### config.mk
export PLATFORM = ihp-sg13g2
export DESIGN_NAME = iob_spi_flash_arbiter
export DESIGN_NICKNAME = d
export VERILOG_FILES = /design/src/rtl/iob_spi_flash_arbiter.sv
export SDC_FILE = /design/constraint.sdc
export NUM_CORES = 1
export LEC_CHECK = 0
export BUFFER_PORTS_ARGS = -buffer_cell sg13g2_buf_2
export CAP_MARGIN = 5
export CORE_ASPECT_RATIO = 0.5
export CORE_MARGIN = 18
export CORE_UTILIZATION = 48
export DETAILED_ROUTE_END_ITERATION = 8
export PLACE_DENSITY = 0.83
export SYNTH_ARGS = -nofsm -noshare
export SYNTH_HDL_FRONTEND = slang
export SYNTH_SLANG_ARGS = --single-unit
export TNS_END_PERCENT = 30
### constraint.sdc
create_clock -name clk_i -period 1.6 [get_ports clk_i]
set_clock_uncertainty 0.2 [all_clocks]
set_input_delay 0.08 -clock clk_i [delete_from_list [all_inputs] [get_ports clk_i]]
set_output_delay 0.08 -clock clk_i [all_outputs]
set_load 0.05 [all_outputs]
### src/rtl/iob_spi_flash_arbiter.sv
// iob_spi_flash_arbiter: shares one SPI flash controller between the cache (XIP) and software ports.
// Define IOB_SPI_FLASH_ARB_TIMEOUT_EN to add the WAIT watchdog and sticky timeout_o.
module iob_spi_flash_arbiter #(
    parameter int ADDR_W          = 24,
    parameter int DATA_W          = 32,
    parameter int MAX_CACHE_BURST = 4,
    parameter int TIMEOUT_W       = 16
) (
    input  logic              clk_i,
    input  logic              arst_n_i,
    input  logic              cache_valid_i,
    input  logic [ADDR_W-1:0] cache_addr_i,
    input  logic [DATA_W-1:0] cache_cmd_i,
    input  logic [DATA_W-1:0] cache_cmdtp_i,
    output logic [DATA_W-1:0] cache_rdata_o,
    output logic              cache_ready_o,
    input  logic              sw_valid_i,
    input  logic [DATA_W-1:0] sw_addr_i,
    input  logic [DATA_W-1:0] sw_cmd_i,
    input  logic [DATA_W-1:0] sw_cmdtp_i,
    input  logic [DATA_W-1:0] sw_datain_i,
    output logic [DATA_W-1:0] sw_rdata_o,
    output logic              sw_busy_o,
    output logic              sw_done_o,
    output logic              fl_valid_o,
    output logic [DATA_W-1:0] fl_address_o,
    output logic [DATA_W-1:0] fl_command_o,
    output logic [DATA_W-1:0] fl_commandtp_o,
    output logic [DATA_W-1:0] fl_datain_o,
    input  logic [DATA_W-1:0] fl_dataout_i,
    input  logic              fl_tready_i,
    output logic              timeout_o
);

    typedef enum logic [1:0] {IDLE, ISSUE, WAIT, RESP} state_t;

    localparam int              BC_W      = 4;
    localparam logic [BC_W-1:0] BURST_MAX = BC_W'(MAX_CACHE_BURST);

    state_t            state_q;
    state_t            state_d;
    logic              owner_sw_q;
    logic              sw_pending_q;
    logic [BC_W-1:0]   burst_q;
    logic              grant_cache;
    logic              grant_sw;
    logic              capture;
    logic              tmo_hit;
    logic [DATA_W-1:0] capture_data;
    logic [DATA_W-1:0] addr_q;
    logic [DATA_W-1:0] cmd_q;
    logic [DATA_W-1:0] cmdtp_q;
    logic [DATA_W-1:0] din_q;
    logic [DATA_W-1:0] cache_rdata_q;
    logic [DATA_W-1:0] sw_rdata_q;

`ifdef IOB_SPI_FLASH_ARB_TIMEOUT_EN
    localparam logic [TIMEOUT_W-1:0] TMO_LAST = {{(TIMEOUT_W-1){1'b1}}, 1'b0};

    logic [TIMEOUT_W-1:0] tmo_q;
    logic                 tmo_flag_q;

    // Last WAIT cycle before the counter would reach all-ones.
    assign tmo_hit = (state_q == WAIT) && !fl_tready_i && (tmo_q == TMO_LAST);

    // Watchdog counts WAIT cycles; the flag is sticky until reset.
    always_ff @(posedge clk_i or negedge arst_n_i) begin
        if (!arst_n_i) begin
            tmo_q      <= '0;
            tmo_flag_q <= 1'b0;
        end else begin
            tmo_q      <= (state_q == WAIT) ? tmo_q + 1'b1 : '0;
            tmo_flag_q <= tmo_flag_q | tmo_hit;
        end
    end

    assign timeout_o = tmo_flag_q;
`else
    assign tmo_hit   = 1'b0;
    assign timeout_o = 1'b0;
`endif

    // Fixed priority to cache, unless the burst budget is spent with software waiting.
    always_comb begin
        grant_cache = 1'b0;
        grant_sw    = 1'b0;
        if (state_q == IDLE) begin
            if (cache_valid_i && (!sw_pending_q || burst_q < BURST_MAX)) begin
                grant_cache = 1'b1;
            end else if (sw_pending_q) begin
                grant_sw = 1'b1;
            end
        end
    end

    // Next-state and read-data capture decode.
    always_comb begin
        state_d      = state_q;
        capture      = 1'b0;
        capture_data = fl_dataout_i;
        unique case (state_q)
            IDLE:  if (grant_cache || grant_sw) state_d = ISSUE;
            ISSUE: state_d = WAIT;
            WAIT: begin
                if (fl_tready_i) begin
                    capture = 1'b1;
                    state_d = RESP;
                end else if (tmo_hit) begin
                    capture      = 1'b1;
                    capture_data = '1;
                    state_d      = RESP;
                end
            end
            RESP:    state_d = IDLE;
            default: state_d = IDLE;
        endcase
    end

    // State register.
    always_ff @(posedge clk_i or negedge arst_n_i) begin
        if (!arst_n_i) state_q <= IDLE;
        else           state_q <= state_d;
    end

    // Latch the winner's request; held stable until the next grant.
    always_ff @(posedge clk_i or negedge arst_n_i) begin
        if (!arst_n_i) begin
            owner_sw_q <= 1'b0;
            addr_q     <= '0;
            cmd_q      <= '0;
            cmdtp_q    <= '0;
            din_q      <= '0;
        end else if (grant_cache) begin
            owner_sw_q <= 1'b0;
            addr_q     <= DATA_W'(cache_addr_i);
            cmd_q      <= cache_cmd_i;
            cmdtp_q    <= cache_cmdtp_i;
            din_q      <= '0;
        end else if (grant_sw) begin
            owner_sw_q <= 1'b1;
            addr_q     <= sw_addr_i;
            cmd_q      <= sw_cmd_i;
            cmdtp_q    <= sw_cmdtp_i;
            din_q      <= sw_datain_i;
        end
    end

    // Route returned data to the owner's read register.
    always_ff @(posedge clk_i or negedge arst_n_i) begin
        if (!arst_n_i) begin
            cache_rdata_q <= '0;
            sw_rdata_q    <= '0;
        end else if (capture) begin
            if (owner_sw_q) sw_rdata_q    <= capture_data;
            else            cache_rdata_q <= capture_data;
        end
    end

    // Software pending flag: single slot, extra starts while busy are dropped.
    always_ff @(posedge clk_i or negedge arst_n_i) begin
        if (!arst_n_i) begin
            sw_pending_q <= 1'b0;
        end else if (state_q == RESP && owner_sw_q) begin
            sw_pending_q <= 1'b0;
        end else if (sw_valid_i) begin
            sw_pending_q <= 1'b1;
        end
    end

    // Count cache grants that jump ahead of a waiting software request.
    always_ff @(posedge clk_i or negedge arst_n_i) begin
        if (!arst_n_i) begin
            burst_q <= '0;
        end else if (!sw_pending_q || grant_sw) begin
            burst_q <= '0;
        end else if (grant_cache && burst_q < BURST_MAX) begin
            burst_q <= burst_q + 1'b1;
        end
    end

    assign fl_valid_o     = (state_q == ISSUE);
    assign fl_address_o   = addr_q;
    assign fl_command_o   = cmd_q;
    assign fl_commandtp_o = cmdtp_q;
    assign fl_datain_o    = din_q;
    assign cache_ready_o  = (state_q == RESP) && !owner_sw_q;
    assign sw_done_o      = (state_q == RESP) && owner_sw_q;
    assign cache_rdata_o  = cache_rdata_q;
    assign sw_rdata_o     = sw_rdata_q;
    assign sw_busy_o      = sw_pending_q;

endmodule

== Yosys cells after proc, flatten, opt, wreduce, memory -nomap -nowiden ==
Cells that the tools add are included.

* Flip-flop bits (word level): 200
* Input bits: 253
* Logic and storage cells: 58

* Add/subtract/negate cells: 1
* Magnitude comparators: 1
* Equal/unequal tests: 5
* Mux-type cells: 24
* Bitwise gates (word level): 1
* Reductions and logical operators: 16

{| class="wikitable"
|+ Operators with widths
! kind !! count
|-
| two-way mux 32 bit || 8
|-
| two-way mux 1 bit || 11
|-
| two-way mux 4 bit || 2
|-
| one-hot mux 2 bit (4 select lines) || 1
|-
| AND reduction 2 bit || 3
|-
| nonzero test 2 bit || 3
|-
| adder 4 x 1 -> 4 bit (second input constant) || 1
|-
| == test 2 bit (second input constant) || 2
|-
| logical AND 1 bit || 4
|-
| < comparator 4 x 3 -> 1 bit (second input constant) || 1
|-
| two-way mux 2 bit || 2
|-
| logical OR 1 bit || 3
|-
| == test 2 x 1 -> 1 bit (second input constant) || 1
|-
| zero test 1 bit || 2
|-
| zero test 2 bit || 1
|-
| inequality test 2 x 1 -> 1 bit (second input constant) || 1
|-
| inequality test 2 bit (second input constant) || 1
|-
| NOT 1 bit || 1
|}

== Depth between registers and ports, before layout ==
* Depth after elaboration: 8
* Mapped depth: 8

== Least setup slack after synthesis ==
OpenSTA, ideal clock, no wires.

* Path type: flip-flop to flip-flop
* From: register sw_pending_q, in the netlist sw_busy_o
* To: register cmd_q[2], in the netlist fl_command_o[2]
* Data arrival time: 0.972 ns
* Required time: 1.273 ns
* Path slack: 0.301 ns
* Cell stages (with the launch flop): 8
* Period minus slack after synthesis: 1.299 ns
* Path through: dfrbpq_1 > buf_4 > nor2_1 > nand2b_1 > buf_2 > buf_4 > buf_2 > a22oi_1

* Longest elaborated chain between the ends: 6
* Elaborated cells between the ends (all ways): 10
* Those cells by class: mux (6); reduce/logical (4)

{| class="wikitable"
|+ Ends and longest elaborated chain
! item !! line !! RTL
|-
| start: declaration || 43 || <nowiki>logic sw_pending_q;</nowiki>
|-
| start signal: assignment || 162 || <nowiki>sw_pending_q <= 1'b0;</nowiki>
|-
| start signal: assignment || 164 || <nowiki>sw_pending_q <= 1'b0;</nowiki>
|-
| start signal: assignment || 166 || <nowiki>sw_pending_q <= 1'b1;</nowiki>
|-
| zero test 1 bit || 88 || <nowiki>if (cache_valid_i && (!sw_pending_q || burst_q < BURST_MAX)) begin</nowiki>
|-
| logical OR 1 bit || 88 ||
|-
| logical AND 1 bit || 88 ||
|-
| two-way mux 1 bit || 88 ||
|-
| two-way mux 1 bit || 87 || <nowiki>if (state_q == IDLE) begin</nowiki>
|-
| two-way mux 32 bit / nonzero test 2 bit (equally long branches) || - ||
|-
| end signal: assignment || 136 || <nowiki>cmd_q <= cache_cmd_i;</nowiki>
|-
| end signal: assignment || 142 || <nowiki>cmd_q <= sw_cmd_i;</nowiki>
|-
| end: declaration || 51 || <nowiki>logic [DATA_W-1:0] cmd_q;</nowiki>
|}

Parallel ways exist; a longest one is shown, timed or not.
A chain may end at the register's enable or synchronous reset.

== Final worst setup path ==
* From: register sw_pending_q, in the netlist sw_busy_o
* To: register addr_q[18], in the netlist fl_address_o[18]

* Longest elaborated chain between the ends: 6
* Elaborated cells between the ends (all ways): 10
* Those cells by class: mux (6); reduce/logical (4)

{| class="wikitable"
|+ Ends and longest elaborated chain
! item !! line !! RTL
|-
| zero test 1 bit || 88 ||
|-
| logical OR 1 bit || 88 ||
|-
| logical AND 1 bit || 88 ||
|-
| two-way mux 1 bit || 88 ||
|-
| two-way mux 1 bit || 87 ||
|-
| two-way mux 32 bit / nonzero test 2 bit (equally long branches) || - ||
|-
| end signal: assignment || 135 || <nowiki>addr_q <= DATA_W'(cache_addr_i);</nowiki>
|-
| end signal: assignment || 141 || <nowiki>addr_q <= sw_addr_i;</nowiki>
|-
| end: declaration || 50 || <nowiki>logic [DATA_W-1:0] addr_q;</nowiki>
|}

Parallel ways exist; a longest one is shown, timed or not.

==> flow_metrics.tcl <==
set metrics [dict create \
    clockBufferDepth 3 \
    cts_tree "built" \
    syn-cell-area_mm2 0.0161 \
    grt.total_usage_pct 15.7 \
    yosys-top-cells-area "dfrbpq_1, mux2_1, o21ai_1" \
    wl_per_cell_um 36.5 \
    vias_per_cell 6.57 \
    p_leak_nw 741 \
    finalHoldViolCount 0 \
    ys_types 25 \
    timing.critical_path.mode_cell "buf_1" \
    grt_overflow 0 \
    crit_type "register to register" \
    dr_wl_metal3_um 17900 \
    wl_metal4_um 10600 \
    drc 0 \
    synthesis.nets 1095 \
    relSlewSlack_pct 89.3 \
    clock.fmax_ghz 0.605 \
    grt_max_degree 17 \
    coreArea_mm2 0.0333 \
    rsz0062_at_grt "yes" \
    finalSetupViolCount 4 \
    hpwlAfterDp_um 38600 \
    num_rows 34 \
    cp_top_family "buffers and inverters" \
    htreeDepth 5 \
    power_per_cell_area_mw_per_mm2 1020 \
    gp_congestion 0.540 \
    ys_seq_elements 200 \
    via_count 11108 \
    setup_slack_ns -0.0539 \
    power_frac_comb_pct 41.9 \
    grt_pass1_vias 10609 \
    worstPathRequired_ns 1.62 \
    worst_slew_pin_slew_ns 0.268 \
    syn_area_per_cell_um2 19.2 \
    status "complete, but fails checks" \
    pin_count 450 \
    ys.flop_type "dfrbpq_1" \
    violations "max-fanout violations, negative setup slack" \
    wirelength_um 61700 \
    grt_pass1_wl_um 87600 \
    synth_common_cells "dfrbpq_1, nand2_1, o21ai_1" \
    die_h_um 166 \
    instances_no_fill 1691 \
    netlist.area_leader.share_pct 60.8 \
    drv_fanout 1 \
    clk_pin_slew_ns 0.03 \
    pwr-share-clk_pct 17.2 \
    antenna_found_initial 0 \
    ys_warn_count 1 \
    n_antenna_cell 0 \
    drt_iter0_drc 969 \
    crit_chain "nor2_2 > nand2b_1 > buf_1 > buf_1 > buf_1 > nand2_1 > o21ai_1" \
    numCtsBuffers 49 \
    drt_first_pass_iters 5 \
    ant_nets 0 \
    dpl-instance-area_mm2 0.0205 \
    syn_to_final_growth_pct 63.8 \
    start_kind "register" \
    yosys.area.top_type "dfrbpq_1" \
    drv_cap 0 \
    slowest_delay_ns 0.25 \
    design_area_mm2 0.0264 \
    finalCriticalPeriod_ns 1.65 \
    syn_inst 842 \
    peakVddDrop_mv 15.1 \
    drv_slew 0 \
    hp-class "input port to register" \
    cp_num_buf_inv 3 \
    swShare_pct 38.1 \
    crit_path_end_kind "register" \
    portBuffers 448 \
    cts.sinks 200 \
    fin_util_pct 79.4 \
    wl_metal2_um 33200 \
    worstSkewPairLatency_ns 0.37 \
    critPathMaxFanout 8 \
    ys_seq_area_share_pct 60.8 \
    power.internal_mw 16.7 \
    worstPathArrival_ns 1.68 \
    die_w_um 295 \
    nets 1938 \
    slowest_stage "buf_1" \
    nWellTaps 0 \
    start_util_pct 48.5 \
    finalCritPeriodShare_pct 103 \
    switching_power_mw 10.2 \
    cts_root_buf "buf_8" \
    layout-drive-gt1-share_pct 32.6 \
    dp.cells 1369 \
    die_area_mm2 0.0489 \
    seq_power_share_pct 41.0 \
    yosysMostFrequentCell "dfrbpq_1" \
]
logic make-up after synthesis:
family	count (synthesis)	synth area share (%)
buffers and inverters	122	7.56
multiplexers	64	7.20
AO/OA/AOI/OAI	223	13.5
XOR/XNOR	1	0.0900
AND/OR/NAND/NOR	231	10.8
other	1	0.0450
flip-flops	200	60.8
sequential cells by signal (all words and copies together) (netlist names):
name,count
sw_rdata_o,32
fl_commandtp_o,32
fl_address_o,32
owner_sw_q,1
burst_q,4
sw_busy_o,1
fl_command_o,32
state_q,2
fl_datain_o,32
cache_rdata_o,32
area by class of cell:
type                       count  area [µm²]
fill                        1099        6840
clock inverter                 8        43.5
timing repair buffer         860        9650
tie                            1        7.26
inverter                      54         294
clock buffer                  49        1500
multi-input combinational    519        5110
sequential                   200        9810
through the flow:
| stage | hold slack (ns) | total power [mW] | setup WS (ns) | TNS [ns] |
|---|---|---|---|---|
| 2_1_floorplan | -0.0230 | 17.9 | 0.301 | 0 |
| 3_3_place_gp | 0.0498 | 20.8 | 0.191 | 0 |
| 3_5_place_dp | 0.0534 | 21.1 | 0.117 | 0 |
| 4_1_cts | 0.0410 | 26.1 | 0.0191 | 0 |
| 5_1_grt | 0.0562 | 27.8 | -0.110 | -0.567 |
| 6_report | 0.0671 | 26.9 | -0.0539 | -0.125 |
metal layers:
| layer | vias up | GRT usage, % | share of wire, % |
|---|---|---|---|
| Metal2 | 5283 | 44.7 | 54 |
| Metal1 | 4709 | - | - |
| Metal4 | 10 | 6.37 | 17 |
| Metal3 | 1106 | 16.0 | 29 |
| Metal5 | - | 0 | 0.054 |
cell usage in the layout, fill, tap and decap left out, drive strengths merged:
| cell type | synthesis | layout |
|---|---|---|
| nand3 | 2 | 2 |
| nand3b | 1 | 1 |
| a21o | 1 | 1 |
| dlygate4sd3 | 0 | 259 |
| a21oi | 13 | 13 |
| nor2b | 3 | 3 |
| dfrbpq | 200 | 200 |
| and2 | 2 | 2 |
| nand2b | 1 | 1 |
| tielo | 1 | 1 |
| a22oi | 88 | 88 |
| o21ai | 121 | 121 |
| nand2 | 131 | 131 |
| xnor2 | 1 | 1 |
| buf | 68 | 650 |
| mux2 | 64 | 64 |
| and3 | 3 | 3 |
| inv | 54 | 62 |
| or2 | 2 | 2 |
| nor2 | 86 | 86 |
timing repair:
item,in CTS,in global routing
setup buffers,0,7
hold buffers,259,0
endpoints found under the hold margin,228,0
gates resized for setup,0,14
endpoints found under the setup margin,0,48
power groups by stage:
stage	sequential [mW]	combinational [mW]	clock [mW]
detailed placement	10.9	10.1	0
finish	11.0	11.3	4.62
CTS	10.9	10.6	4.55
global placement	10.8	9.92	0
floorplan	14.3	3.59	0
global route	11.2	11.8	4.82
final timing paths:
| path | slack (ns) | startpoint | to | depth (start not counted) |
|---|---|---|---|---|
| min | 0.07 | sw_datain_i[9] | fl_datain_o[9] | 4 |
| max reg2reg | -0.05 | sw_busy_o | fl_address_o[18] | 7 |
| min reg2reg | 0.08 | fl_datain_o[6] | fl_datain_o[6] | 2 |
| min in group asynchronous | 0.21 | arst_n_i | fl_commandtp_o[4] | 2 |
| max | -0.05 | sw_busy_o | fl_address_o[18] | 7 |
| max in group asynchronous | 0.46 | arst_n_i | fl_commandtp_o[12] | 5 |
worst reg2reg max path: stages (launching register included):
cell and delay (ns):
dfrbpq_2 0.20, nor2_2 0.09, nand2b_1 0.13, buf_1 0.16, buf_1 0.25, buf_1 0.25
nand2_1 0.14, o21ai_1 0.08
No activity file was read; power rests on OpenSTA's default activity.
